<file path="src/rtl/mux_rr4.sv">
// Four-input valid/ready round-robin merger with a registered output stage.
// {s1,s0} tags each output beat with the channel it came from.
module mux_rr4 #(
  parameter int WIDTH = 8
) (
  input  logic             clk,
  input  logic             rst_n,
  input  logic [WIDTH-1:0] i0,
  input  logic [WIDTH-1:0] i1,
  input  logic [WIDTH-1:0] i2,
  input  logic [WIDTH-1:0] i3,
  input  logic             iv0,
  input  logic             iv1,
  input  logic             iv2,
  input  logic             iv3,
  output logic             ir0,
  output logic             ir1,
  output logic             ir2,
  output logic             ir3,
  output logic [WIDTH-1:0] y,
  output logic             yv,
  input  logic             yr,
  output logic             s1,
  output logic             s0
);

  logic [WIDTH-1:0] din [4];
  logic [3:0]       iv_vec;
  logic [3:0]       ir_vec;

  logic [WIDTH-1:0] y_q, y_d;
  logic             yv_q, yv_d;
  logic [1:0]       sel_q, sel_d;
  logic [1:0]       ptr_q, ptr_d;

  logic [1:0]       gnt;
  logic             req_any;
  logic             ld;
  logic             hs;

  assign din[0] = i0;
  assign din[1] = i1;
  assign din[2] = i2;
  assign din[3] = i3;
  assign iv_vec = {iv3, iv2, iv1, iv0};

  // Walk from the farthest offset back to ptr so the nearest requester wins.
  always_comb begin
    logic [1:0] idx;
    gnt     = ptr_q;
    req_any = 1'b0;
    idx     = ptr_q;
    for (int off = 3; off >= 0; off--) begin
      idx = ptr_q + 2'(off);
      if (iv_vec[idx]) begin
        gnt     = idx;
        req_any = 1'b1;
      end
    end
  end

  assign ld     = ~yv_q | yr;
  assign hs     = rst_n & req_any & ld;
  assign ir_vec = hs ? (4'b0001 << gnt) : 4'b0000;

  assign ir0 = ir_vec[0];
  assign ir1 = ir_vec[1];
  assign ir2 = ir_vec[2];
  assign ir3 = ir_vec[3];

  always_comb begin
    y_d   = y_q;
    yv_d  = yv_q;
    sel_d = sel_q;
    ptr_d = ptr_q;
    if (hs) begin
      y_d   = din[gnt];
      sel_d = gnt;
      yv_d  = 1'b1;
      ptr_d = gnt + 2'd1;
    end else if (yr) begin
      yv_d  = 1'b0;
    end
  end

  always_ff @(posedge clk) begin
    if (!rst_n) begin
      y_q   <= '0;
      yv_q  <= 1'b0;
      sel_q <= 2'd0;
      ptr_q <= 2'd0;
    end else begin
      y_q   <= y_d;
      yv_q  <= yv_d;
      sel_q <= sel_d;
      ptr_q <= ptr_d;
    end
  end

  assign y  = y_q;
  assign yv = yv_q;
  assign s1 = sel_q[1];
  assign s0 = sel_q[0];

endmodule

</file>
<file path="config.mk">
export PLATFORM = asap7
export DESIGN_NAME = mux_rr4
export DESIGN_NICKNAME = d
export VERILOG_FILES = /design/src/rtl/mux_rr4.sv
export SDC_FILE = /design/constraint.sdc
export NUM_CORES = 1
export LEC_CHECK = 0
export BUFFER_PORTS_ARGS = -buffer_cell BUFx3_ASAP7_75t_R
export CAP_MARGIN = 5
export CORE_MARGIN = 1
export CORE_UTILIZATION = 51
export CORNER = BC
export DETAILED_ROUTE_END_ITERATION = 8
export GPL_TIMING_DRIVEN = 1
export PLACE_DENSITY = 0.95
export SLEW_MARGIN = 40
export SYNTH_ARGS = -nofsm -noshare
export SYNTH_HDL_FRONTEND = slang
export SYNTH_SLANG_ARGS = --single-unit
</file>
<file path="constraint.sdc">
# times in ps, capacitances in fF
create_clock -name clk -period 330 [get_ports clk]
set_clock_uncertainty 20 [all_clocks]
set_input_delay 82.5 -clock clk [delete_from_list [all_inputs] [get_ports clk]]
set_output_delay 82.5 -clock clk [all_outputs]
set_load 1 [all_outputs]
</file>
==> results.rst, run 1 <==
.. list-table::
   :header-rows: 1

   * - Metric
     - Value
   * - Outcome
     - finished, final reports clean
   * - Vias
     - around 1400
   * - Hold buffer count at CTS
     - 0
   * - Violation count after the first detailed-route iteration
     - 55
   * - Effective utilization at floorplan
     - a little over half
   * - Post-synthesis area per instance
     - 0.121 um^2
   * - Post-placement setup slack
     - about 22 ps
   * - Die boundary width
     - roughly 7.3 um
   * - Via density
     - ~6.4
   * - Worst Setup End Kind
     - output pin
   * - Number of cell rows
     - 19
   * - Number of cells traversed by the worst register-to-register path
     - 6
   * - Highest-count cells in the layout ignoring fill and taps
     - 59 x BUFx3_ASAP7_75t_R, 20 x OA21x2_ASAP7_75t_R, 16 x AO22x1_ASAP7_75t_R
   * - Synth warn
     - 1
   * - Level count of the clock H-tree
     - 1
   * - Clock transition at the registers of the reported paths
     - ~18 ps
   * - Highest ir drop seen on vdd
     - between 7 and 8 mV
   * - Largest net degree at the start of global routing
     - 19
   * - Worst endpoint required time
     - roughly 230 ps
   * - Routability congestion estimate
     - between 0.5 and 0.6
   * - RR Endpoint
     - y[2]
   * - Cell count of the worst hold path
     - 2
   * - Highest net fanout along the worst path
     - 5
   * - Final Slew Violations
     - 0
   * - Clock sink count
     - 13
   * - Final clock period utilization by the worst path
     - between 90% and 100%
   * - Net count of the mapped netlist
     - between 150 and 200
   * - Maximum frequency from static timing analysis
     - between 3 and 4 GHz
   * - Residual DRC
     - 0
   * - M3 WL post-DR
     - ~180 um
   * - Area of the core
     - 26.9 um^2
   * - Height of the die
     - around 7.3 um
   * - Routed wire length
     - about 360 um
   * - Vias in the first global route
     - ~1400
   * - Kind of cell adding the most delay to the critical path
     - simple AND/OR/NAND/NOR gates
   * - Final HPWL from detailed placement
     - about 300 um
   * - Final-layout fill cell count
     - approximately 140
   * - Dominant cell type by count on the critical path
     - AND2x2_ASAP7_75t_R
   * - Filler-free cell count of the finished design
     - 214
   * - Clock buffers created by TritonCTS
     - 3
   * - #FFs+latches synth
     - 13
   * - RSZ-0062 raised after global routing
     - no
   * - Overflow left after global routing
     - 0
   * - Antenna violation net count after detailed routing
     - 0
   * - Reg-to-Reg Start
     - ptr_q[1]
   * - Worst hold-check path type
     - reg2reg
   * - Worst min-delay path endpoint
     - sel_q[1]
   * - PwrDens
     - 12700 nW/um^2
   * - Post-cts repair resize count
     - 0
   * - Setup repair bufs after CTS
     - 0
   * - DP Cell Count
     - between 200 and 250
   * - Endpoints failing hold
     - 0
   * - Mean routed wirelength per cell
     - between 1.5 and 2 um
   * - Count of endpoints failing setup in the final report
     - 0
   * - Full die area
     - 53.4 um^2
   * - Launch point of the worst hold path
     - sel_q[1]
   * - Arrival @ worst endpoint
     - between 200 and 250 ps
   * - Setup Crit Path Kind
     - in2out
   * - # port buffers
     - 53
   * - Distinct cells, synth
     - 21
   * - Register area share after synthesis
     - about a quarter
   * - Post-route setup slack
     - roughly 21 ps
   * - Clock latency of the later-clocked register in the worst-skew pair
     - around 30 ps
   * - MaxCap Viol Count
     - 0
   * - Critical Path Start Type
     - input port
   * - Ant diodes
     - 0
   * - M4 WL
     - between 30 and 40 um
   * - Total power
     - 0.000258 W
   * - Total routed wire length on the M2 layer
     - ~120 um
   * - Cell with the largest stage delay on the worst path
     - OR4x1_ASAP7_75t_R
   * - Worst setup path start
     - iv3
   * - Layout Area Growth over Synthesis
     - 42.1%
   * - Summed negative setup slack over all endpoints
     - 0 ps
   * - TritonCTS clock tree
     - built
   * - Buffers plus inverters on the worst setup path
     - 2
   * - Deepest clock path buffer count
     - 2
   * - Crit path time final
     - 309 ps
   * - Tightest Pin Transition
     - 40.2 ps
   * - Final core area utilization
     - between 70% and 80%
   * - Leading cell type in the layout, fill and taps excluded
     - BUFx3_ASAP7_75t_R
   * - Fraction of layout instances using a drive strength above 1
     - between 50% and 60%
   * - # IOs
     - 54
   * - Standby leakage power
     - approximately 12 nW
   * - Register-to-register setup slack
     - between 100 and 150 ps
   * - Post-Syn Area
     - approximately 14 um^2
   * - Worst path max stage delay
     - 29 ps
   * - Max-Slew Margin vs Limit
     - 87.4%
   * - Wire length of the first global-routing pass
     - 594 um
   * - Clock root buffer
     - BUFx2_ASAP7_75t_R
   * - Count of mapped cells out of synthesis
     - between 100 and 150
   * - Number of nets in the layout
     - 216
   * - Total track usage
     - roughly 8.8%
   * - Cell breakdown of the critical path
     - BUFx3 > OR4x1 > OA21x2 > AND2x2 > AND2x2 > AND2x2 > BUFx3
   * - Number of detailed-route iterations in the first pass
     - 4
-- metal layers --
metal / part of all wire [%] / global-route usage (%) / vias up
M7: 0 / 0 / -
M6: 0 / 0 / 0
M5: 7.5 / 3.82 / 0
M4: 9.7 / 3.33 / 35
M3: 50 / 19.5 / 88
M2: 32 / 15.8 / 696
M1: - / - / 547
-- worst reg2reg max path, stage by stage (launching register included) --
cell and delay (ps):
DFFHQNx1_ASAP7_75t_R 50, NOR2x1_ASAP7_75t_R 19, AO22x2_ASAP7_75t_R 23, AO221x2_ASAP7_75t_R 36, BUFx3_ASAP7_75t_R 24, AO22x1_ASAP7_75t_R 21
AO221x2_ASAP7_75t_R 25
-- worst max path at each step --
stage	endpoint	slack, ps	cells past startpoint
after floorplan	ir1	34	6
after global placement	ir3	24	7
after detailed placement	ir3	22	7
after CTS	ir3	22	7
after global routing	ir3	18	7
final	ir3	21	7
-- registers in the layout, summed over array words and instances (netlist names) --
register,cells
ptr_q,2
y,8
yv,1
sel_q,2
-- final cells by class --
cell class	instances	area (um^2)	share of cell area, %
clock buffers	4	0.292	1.43
inverters	15	0.656	3.21
multi-input cells	85	9.40	46.1
flip-flops and latches	13	3.79	18.6
well taps	38	1.11	5.43
repair buffers	59	5.16	25.3
-- per-stage QoR --
step,hold WS [ps],instance area (um^2)
finish,31.8,20.4
global route,34.6,20.4
CTS,32.2,20.4
detailed placement,31.6,20.1
global placement,32.1,20.1
floorplan,30.4,14.4
-- kinds of logic after synthesis --
family,synth area share (%)
flops,26.4
simple gates,17.2
xor+xnor,1.22
buf+inv,8.12
compound gates,47.1
-- power by group --
group	internal [W]	total, W	switching, W
logic	0.0000766	0.000134	0.0000572
registers	0.0000787	0.0000885	0.00000978
clock network	0.0000161	0.0000360	0.0000198
-- Yosys cell counts, drive strengths merged --
library cell,number,share of area [%]
XNOR2,1,1.2
AO22,17,16
NAND2,2,1.2
AOI22,1,1.0
INV,15,4.6
NOR2,14,8.5
AND3,3,1.8
BUF,6,3.6
AND2,5,3.0
OA21,20,14
OR2,3,1.8
OR4,1,0.71
OAI21,1,0.81
AOI21,2,1.6
AO32,1,0.81
AO21,5,3.0
AO221,9,9.9
DFFHQN,13,26
No activity file was read; power rests on OpenSTA's default activity.
==> run 2: changes to the inputs <==
ABC_AREA = 1   (was unset)
CORE_UTILIZATION = 55   (was 51)
==> run 2 against run 1 <==
The flow now finishes with violations (negative setup slack). Die area rose by 23%. Power rose to 3.0 times the previous value. Global-route usage up 0.13 points. Worst hold slack got worse by 11 ps. Final cell count grew 48%. Synthesized cell count rose by 63%. Register-to-register slack worse by 54 ps. Combinational power grew to 4.6 times the previous value. Clock power up 5%. Largest cell class unchanged. Largest power group unchanged. Highest routed layer unchanged.
==> results.rst, run 2 <==
.. list-table::
   :header-rows: 1

   * - Metric
     - Value
   * - Outcome
     - finished, violations left (was finished, final reports clean)
   * - Worst setup path endpoint
     - ir2 (was ir3)
   * - Die boundary width
     - 8.11 um (was 7.31 um)
   * - Mean routed wirelength per cell
     - 1.39 um (was 1.68 um)
   * - Post-synthesis area per instance
     - 0.106 um^2 (was 0.121 um^2)
   * - Clock sink count
     - 13 (unchanged)
   * - Clock transition at the registers of the reported paths
     - 19 ps (was 18 ps)
   * - Hold buffer count at CTS
     - 0 (unchanged)
   * - Violation count after the first detailed-route iteration
     - 12 (was 55)
   * - Worst Setup End Kind
     - output pin (unchanged)
   * - MaxCap Viol Count
     - 0 (unchanged)
   * - Area of the core
     - 35.9 um^2 (was 26.9 um^2)
   * - Total power
     - 0.000764 W (was 0.000258 W)
   * - Filler-free cell count of the finished design
     - 317 (was 214)
   * - Full die area
     - 65.8 um^2 (was 53.4 um^2)
   * - Clock root buffer
     - BUFx2_ASAP7_75t_R (unchanged)
   * - Number of cell rows
     - 22 (was 19)
   * - Highest ir drop seen on vdd
     - 8.77 mV (was 7.12 mV)
   * - Highest net fanout along the worst path
     - 5 (unchanged)
   * - Post-route setup slack
     - -15.0 ps (was 21.4 ps)
   * - Violations in the final reports
     - negative setup slack
   * - Number of cells traversed by the worst register-to-register path
     - 14 (was 6)
   * - Leading cell type in the layout, fill and taps excluded
     - BUFx3_ASAP7_75t_R (unchanged)
   * - Max reg flops
     - 8 (unchanged)
   * - Reg-to-Reg Start
     - ptr_q[0] (was ptr_q[1])
   * - # port buffers
     - 53 (unchanged)
   * - Register area share after synthesis
     - 18.4% (was 26.4%)
   * - Standby leakage power
     - 18.9 nW (was 11.6 nW)
   * - Level count of the clock H-tree
     - 1 (unchanged)
   * - Critical Path Start Type
     - register (was input port)
   * - Final HPWL from detailed placement
     - 364 um (was 297 um)
   * - Proportion of register bits with asynchronous set or reset after synthesis
     - 0% (unchanged)
   * - Final clock period utilization by the worst path
     - 105% (was 93.5%)
   * - Routability congestion estimate
     - 0.478 (was 0.518)
   * - Clock buffers created by TritonCTS
     - 3 (unchanged)
   * - Endpoints failing hold
     - 0 (unchanged)
   * - Wire length of the first global-routing pass
     - 751 um (was 594 um)
   * - Count of mapped cells out of synthesis
     - 194 (was 119)
   * - Layout Area Growth over Synthesis
     - 41.7% (was 42.1%)
   * - Effective utilization at floorplan
     - 57.2% (was 53.4%)
   * - Max-Slew Margin vs Limit
     - 77.6% (was 87.4%)
   * - Distinct cells, synth
     - 25 (was 21)
   * - Final Slew Violations
     - 0 (unchanged)
   * - Vias
     - 1810 (was 1366)
   * - Via density
     - 5.71 (was 6.38)
   * - TritonCTS clock tree
     - built (unchanged)
   * - Largest net degree at the start of global routing
     - 18 (was 19)
   * - Number of nets in the layout
     - 313 (was 216)
   * - Synth warn
     - 1 (unchanged)
   * - Worst setup path start
     - ptr_q[0] (was iv3)
   * - PwrDens
     - 26200 nW/um^2 (was 12700 nW/um^2)
   * - Setup Crit Path Kind
     - reg2out (was in2out)
   * - Top cells by area, synth
     - OAI21x1_ASAP7_75t_R 20%, DFFHQNx1_ASAP7_75t_R 18%, NOR2x1_ASAP7_75t_R 12% (was DFFHQNx1_ASAP7_75t_R 26%, AO22x1_ASAP7_75t_R 15%, OA21x2_ASAP7_75t_R 14%)
   * - Routed wire length
     - 440 um (was 359 um)
   * - DP Cell Count
     - 307 (was 210)
   * - RR Endpoint
     - y[4] (was y[2])
   * - Deepest clock path buffer count
     - 2 (unchanged)
   * - #FFs+latches synth
     - 13 (unchanged)
   * - Highest-count cells in the layout ignoring fill and taps
     - 79 x BUFx3_ASAP7_75t_R, 36 x OAI21x1_ASAP7_75t_R, 35 x INVx1_ASAP7_75t_R (was 59 x BUFx3_ASAP7_75t_R, 20 x OA21x2_ASAP7_75t_R, 16 x AO22x1_ASAP7_75t_R)
   * - Main synth FF type
     - DFFHQNx1_ASAP7_75t_R (unchanged)
   * - Cell type with the largest total area after synthesis
     - OAI21x1_ASAP7_75t_R (was DFFHQNx1_ASAP7_75t_R)
   * - Ant diodes
     - 0 (unchanged)
   * - Count of endpoints failing setup in the final report
     - 4 (was 0)
   * - Crit path time final
     - 345 ps (was 309 ps)
   * - Post-Syn Area
     - 20.6 um^2 (was 14.4 um^2)
   * - Antenna violation net count after detailed routing
     - 0 (unchanged)
   * - Overflow left after global routing
     - 0 (unchanged)
   * - Worst endpoint required time
     - 228 ps (about the same)
   * - Vias in the first global route
     - 1754 (was 1432)
   * - Residual DRC
     - 0 (unchanged)
   * - Fraction of layout instances using a drive strength above 1
     - 44.7% (was 56.8%)
   * - Register-to-register setup slack
     - 58 ps (was 112 ps)
   * - Net count of the mapped netlist
     - 233 (was 158)
   * - Worst hold-check path type
     - reg2reg (unchanged)
   * - Commonest cells in the netlist
     - 39 x INVx1_ASAP7_75t_R, 36 x OAI21x1_ASAP7_75t_R, 28 x NOR2x1_ASAP7_75t_R (was 20 x OA21x2_ASAP7_75t_R, 16 x AO22x1_ASAP7_75t_R, 15 x INVx1_ASAP7_75t_R)
   * - # IOs
     - 54 (unchanged)
   * - RSZ-0062 raised after global routing
     - yes (was no)
   * - Clock latency of the later-clocked register in the worst-skew pair
     - 31 ps (was 30 ps)
   * - Number of detailed-route iterations in the first pass
     - 2 (was 4)
   * - Maximum frequency from static timing analysis
     - 2.90 GHz (was 3.24 GHz)
   * - Height of the die
     - 8.11 um (was 7.31 um)
   * - Tightest Pin Transition
     - 71.7 ps (was 40.2 ps)
   * - Arrival @ worst endpoint
     - 242 ps (was 206 ps)
   * - Most frequent cell after synthesis
     - INVx1_ASAP7_75t_R (was OA21x2_ASAP7_75t_R)
   * - Top-area cell type share of the netlist area
     - 20.4% (was 26.4%)
   * - Total track usage
     - 8.89% (was 8.76%)
[run 2: changes by cell type after synthesis, sizes merged, moves of 2 or more]
cell / delta
OR2: -2
AND3: +6
AO22: -17
AO21: -4
OA21: -18
INV: +27
XOR2: +2
AO221: -9
NAND2: +23
NOR2: +18
AOI21: +6
OAI21: +35
OR3: +8
[run 2: per-stage QoR]
stage               utilization [%]  area (um^2)  hold WS, ps  setup TNS, ps  worst slack, ps
floorplan                         -         21.2         19.1         -0.190           -0.190
global placement               78.3         28.1         20.5          -24.0            -7.20
detailed placement             78.3         28.1         21.0          -36.9            -10.5
CTS                            80.9         29.1         21.1          -40.2            -12.4
global route                   81.1         29.1         23.3          -82.6            -24.3
finish                         81.1         29.1         20.8          -47.9            -15.0
[run 2: report_power, final]
part	internal (W)	switching, W	total (W)
logic	0.000269	0.000342	0.000611
registers	0.000100	0.0000154	0.000115
clock network	0.0000162	0.0000216	0.0000378
[run 2: metal layers]
metal	part of all wire, %	wire, um	track usage, %
M7	0	0	0
M6	0	0	0
M5	8.6	38	4.78
M4	8.4	37	3.00
M3	47	206	17.1
M2	36	157	18.8
[run 2: worst min path at each step]
stage / slack [ps] / endpoint / start / cells after the start
after floorplan: 19 / sel_q[1] / sel_q[1] / 1
after global placement: 20 / sel_q[1] / sel_q[1] / 1
after detailed placement: 21 / sel_q[1] / sel_q[1] / 1
after CTS: 21 / sel_q[1] / sel_q[1] / 1
after global routing: 23 / sel_q[1] / sel_q[1] / 1
final: 21 / sel_q[1] / sel_q[1] / 1
[run 2: worst max-delay path, cell delays in order, from the launching register on]
cell and delay [ps]:
DFFHQNx1_ASAP7_75t_R 45, BUFx3_ASAP7_75t_R 24, NAND2x2_ASAP7_75t_R 14, AOI21x1_ASAP7_75t_R 15, NOR2x2_ASAP7_75t_R 14, NOR2x2_ASAP7_75t_R 13, NOR2x2_ASAP7_75t_R 9, XOR2x2_ASAP7_75t_R 29
NAND2x2_ASAP7_75t_R 8, OR2x2_ASAP7_75t_R 19, INVx2_ASAP7_75t_R 5, BUFx3_ASAP7_75t_R 11
[run 2: cells by family (layout without fill, tap and decap cells)]
kind of cell              after synthesis  count (layout)  share of synthesized area, %
and+or+nand+nor                        81              81                          37.7
AOI/OAI and AO/OA                      48              48                          27.2
xor gates and xnor gates                3               3                          2.41
DFF                                    13              13                          18.4
buffers and inverters                  49             128                          14.3
[run 2: cell type report]
class	count	area, um^2
Multi-Input combinational cell	132	14.4
Timing Repair Buffer	82	7.35
Fill cell	172	6.79
Sequential cell	13	3.79
Inverter	42	2.00
Tap cell	44	1.28
Clock buffer	4	0.292
[run 2: what timing repair did]
action	CTS	global route
setup buffers	5	0
pin swaps	4	0
gates cloned	1	0
setup endpoints to repair	4	4
resized for setup	6	1
endpoints found under the hold margin	0	0
==> run 3: changes to the inputs <==
--- a/constraint.sdc
+++ b/constraint.sdc
@@ -5,2 +5,2 @@
 set_output_delay 82.5 -clock clk [all_outputs]
-set_load 1 [all_outputs]
+set_load 5 [all_outputs]
==> run 3 against run 2 <==
Global-route usage is 0.066 points lower. Count of clock-buffer cells in the layout stayed put. Wire length is 0.68% lower. Non-clock buffer count stayed put. Maximum frequency is 3.3% lower. Flip-flop and latch count stayed put. Largest power group unchanged. Critical path depth stayed put. Largest cell class unchanged. Critical endpoint unchanged. The flow still finishes with violations (negative setup slack). Combinational power is 7.0% higher.
==> results.rst, run 3 (same netlist as run 2, synthesis figures left out) <==
.. list-table::
   :header-rows: 1

   * - Metric
     - Value
   * - Outcome
     - finished, violations left (unchanged)
   * - Violations in the final reports
     - negative setup slack (unchanged)
   * - Fraction of layout instances using a drive strength above 1
     - 46.5% (was 44.7%)
   * - Clock root buffer
     - BUFx2_ASAP7_75t_R (unchanged)
   * - Wire length of the first global-routing pass
     - 746 um (was 751 um)
   * - RSZ-0062 raised after global routing
     - yes (unchanged)
   * - Footprint of the multi-input gates
     - 14.7 um^2 (was 14.4 um^2)
   * - Highest ir drop seen on vdd
     - 8.83 mV (was 8.77 mV)
   * - Cell with the largest stage delay on the worst path
     - DFFHQNx2_ASAP7_75t_R (was DFFHQNx1_ASAP7_75t_R)
   * - Hold buffer count at CTS
     - 0 (unchanged)
   * - Total routed wire length on the M2 layer
     - 152 um (was 157 um)
   * - Final Slew Violations
     - 0 (unchanged)
   * - Standby leakage power
     - 19.6 nW (was 18.9 nW)
   * - Register Area
     - 3.82 um^2 (was 3.79 um^2)
   * - Setup Crit Path Kind
     - reg2out (unchanged)
   * - Vias in the first global route
     - 1789 (was 1754)
   * - Count of endpoints failing setup in the final report
     - 4 (unchanged)
   * - DP Cell Count
     - 307 (unchanged)
   * - Clock latency of the later-clocked register in the worst-skew pair
     - 31 ps (about the same)
   * - Clock buffers created by TritonCTS
     - 3 (unchanged)
   * - Vias
     - 1818 (was 1810)
   * - Number of nets in the layout
     - 313 (unchanged)
   * - Cell breakdown of the critical path
     - BUFx3 > XOR2x1 > OAI21x1 > NAND2x2 > NOR2x2 > NOR2x2 > XOR2x2 > NAND2x2 > OR2x2 > INVx3 > BUFx6f (was BUFx3 > NAND2x2 > AOI21x1 > NOR2x2 > NOR2x2 > NOR2x2 > XOR2x2 > NAND2x2 > OR2x2 > INVx2 > BUFx3)
   * - Number of detailed-route iterations in the first pass
     - 2 (unchanged)
   * - Critical Path Start Type
     - register (unchanged)
   * - Highest net fanout along the worst path
     - 6 (was 5)
   * - Routed wire length
     - 437 um (was 440 um)
   * - Worst Setup End Kind
     - output pin (unchanged)
   * - # port buffers
     - 53 (unchanged)
   * - Total track usage
     - 8.82% (was 8.89%)
   * - Residual DRC
     - 0 (unchanged)
   * - Largest net degree at the start of global routing
     - 18 (unchanged)
   * - Level count of the clock H-tree
     - 1 (unchanged)
   * - Via density
     - 5.74 (was 5.71)
   * - # IOs
     - 54 (unchanged)
   * - Endpoints failing hold
     - 0 (unchanged)
   * - Tightest Pin Transition
     - 70.4 ps (was 71.7 ps)
   * - MaxCap Viol Count
     - 0 (unchanged)
   * - TritonCTS clock tree
     - built (unchanged)
   * - Final clock period utilization by the worst path
     - 108% (was 105%)
   * - Violation count after the first detailed-route iteration
     - 42 (was 12)
   * - Effective utilization at floorplan
     - 57.2% (unchanged)
   * - Maximum frequency from static timing analysis
     - 2.80 GHz (was 2.90 GHz)
   * - Full die area
     - 65.8 um^2 (unchanged)
   * - Number of cell rows
     - 22 (unchanged)
   * - M4 WL
     - 44 um (was 37 um)
   * - Worst path max stage delay
     - 58 ps (was 45 ps)
   * - Clock sink count
     - 13 (unchanged)
   * - Post-route setup slack
     - -26.8 ps (was -15.0 ps)
   * - Leading cell type in the layout, fill and taps excluded
     - BUFx3_ASAP7_75t_R (unchanged)
   * - Mean routed wirelength per cell
     - 1.38 um (was 1.39 um)
   * - Crit path time final
     - 357 ps (was 345 ps)
   * - Summed negative setup slack over all endpoints
     - -98.8 ps (was -47.9 ps)
   * - Layout Area Growth over Synthesis
     - 44.3% (was 41.7%)
   * - Final-layout fill cell count
     - 169 (was 172)
   * - PwrDens
     - 27400 nW/um^2 (was 26200 nW/um^2)
   * - Arrival @ worst endpoint
     - 254 ps (was 242 ps)
   * - Worst endpoint required time
     - 228 ps (about the same)
   * - Area of the core
     - 35.9 um^2 (unchanged)
   * - Routability congestion estimate
     - 0.488 (was 0.478)
   * - Overflow left after global routing
     - 0 (unchanged)
   * - Max-Slew Margin vs Limit
     - 78.0% (was 77.6%)
   * - Ant diodes
     - 0 (unchanged)
   * - Die boundary width
     - 8.11 um (unchanged)
   * - Height of the die
     - 8.11 um (unchanged)
   * - Deepest clock path buffer count
     - 2 (unchanged)
   * - Final HPWL from detailed placement
     - 361 um (was 364 um)
   * - Max reg flops
     - 8 (unchanged)
   * - Filler-free cell count of the finished design
     - 317 (unchanged)
   * - Highest-count cells in the layout ignoring fill and taps
     - 75 x BUFx3_ASAP7_75t_R, 36 x OAI21x1_ASAP7_75t_R, 34 x INVx1_ASAP7_75t_R (was 79 x BUFx3_ASAP7_75t_R, 36 x OAI21x1_ASAP7_75t_R, 35 x INVx1_ASAP7_75t_R)
   * - M3 WL post-DR
     - 208 um (was 206 um)
   * - Antenna violation net count after detailed routing
     - 0 (unchanged)
   * - Worst hold-check path type
     - reg2reg (unchanged)
   * - Clock transition at the registers of the reported paths
     - 18 ps (was 19 ps)
==> run 3: cell type report <==
class	instances	area share, %
Tap cell	44	4.33
Sequential cell	13	12.9
Clock buffer	4	0.983
Inverter	42	6.83
Timing Repair Buffer	82	25.6
Multi-Input combinational cell	132	49.4
==> run 3: critical path: cells and delay by family, from the launching register on <==
kind                   cells  cell delay [ps]
XOR/XNOR                   2               48
AO/OA/AOI/OAI              1               16
AND/OR/NAND/NOR            5               59
buffers and inverters      3               38
flip-flops                 1               58
==> run 3: power breakdown <==
group / internal [W] / switching (W) / leakage, nW / total, W
Sequential: 0.000101 / 0.0000210 / 2.16 / 0.000122
Combinational: 0.000279 / 0.000375 / 17.3 / 0.000654
Clock: 0.0000162 / 0.0000212 / 0.174 / 0.0000374
==> run 3: final timing paths <==
path            start       end  slack [ps]  cells past startpoint
max          ptr_q[0]       ir2         -27                     11
min          sel_q[1]  sel_q[1]          22                      1
max reg2reg  ptr_q[0]      y[0]          49                     14
min reg2reg  sel_q[1]  sel_q[1]          22                      1
==> run 3: timing repair <==
action	4_1_cts	5_1_grt
endpoints found under the setup margin	4	4
resized for setup	13	4
pin swaps	4	3
cloned	0	0
setup buffers	4	2
==> run 3: routing by layer <==
metal,vias to the layer above,part of all wire [%],global-route usage (%)
M4,34,10,3.56
M2,918,35,17.0
M7,-,0,0
M1,756,-,-
M3,110,48,18.4
M5,0,7.3,4.06
M6,0,0,0
==> run 3: through the flow <==
stage          setup WS (ps)  hold WS [ps]  instance area (um^2)  util, %  total power, W
4_1_cts                -24.1          22.6                  29.2     81.4        0.000801
5_1_grt                -34.2          24.6                  29.7     82.5        0.000842
3_5_place_dp           -11.5          22.5                  28.3     78.7        0.000740
2_1_floorplan          -5.68          19.1                  21.5        -        0.000622
3_3_place_gp           -10.5          20.4                  28.3     78.7        0.000733
6_report               -26.8          22.4                  29.7     82.5        0.000813
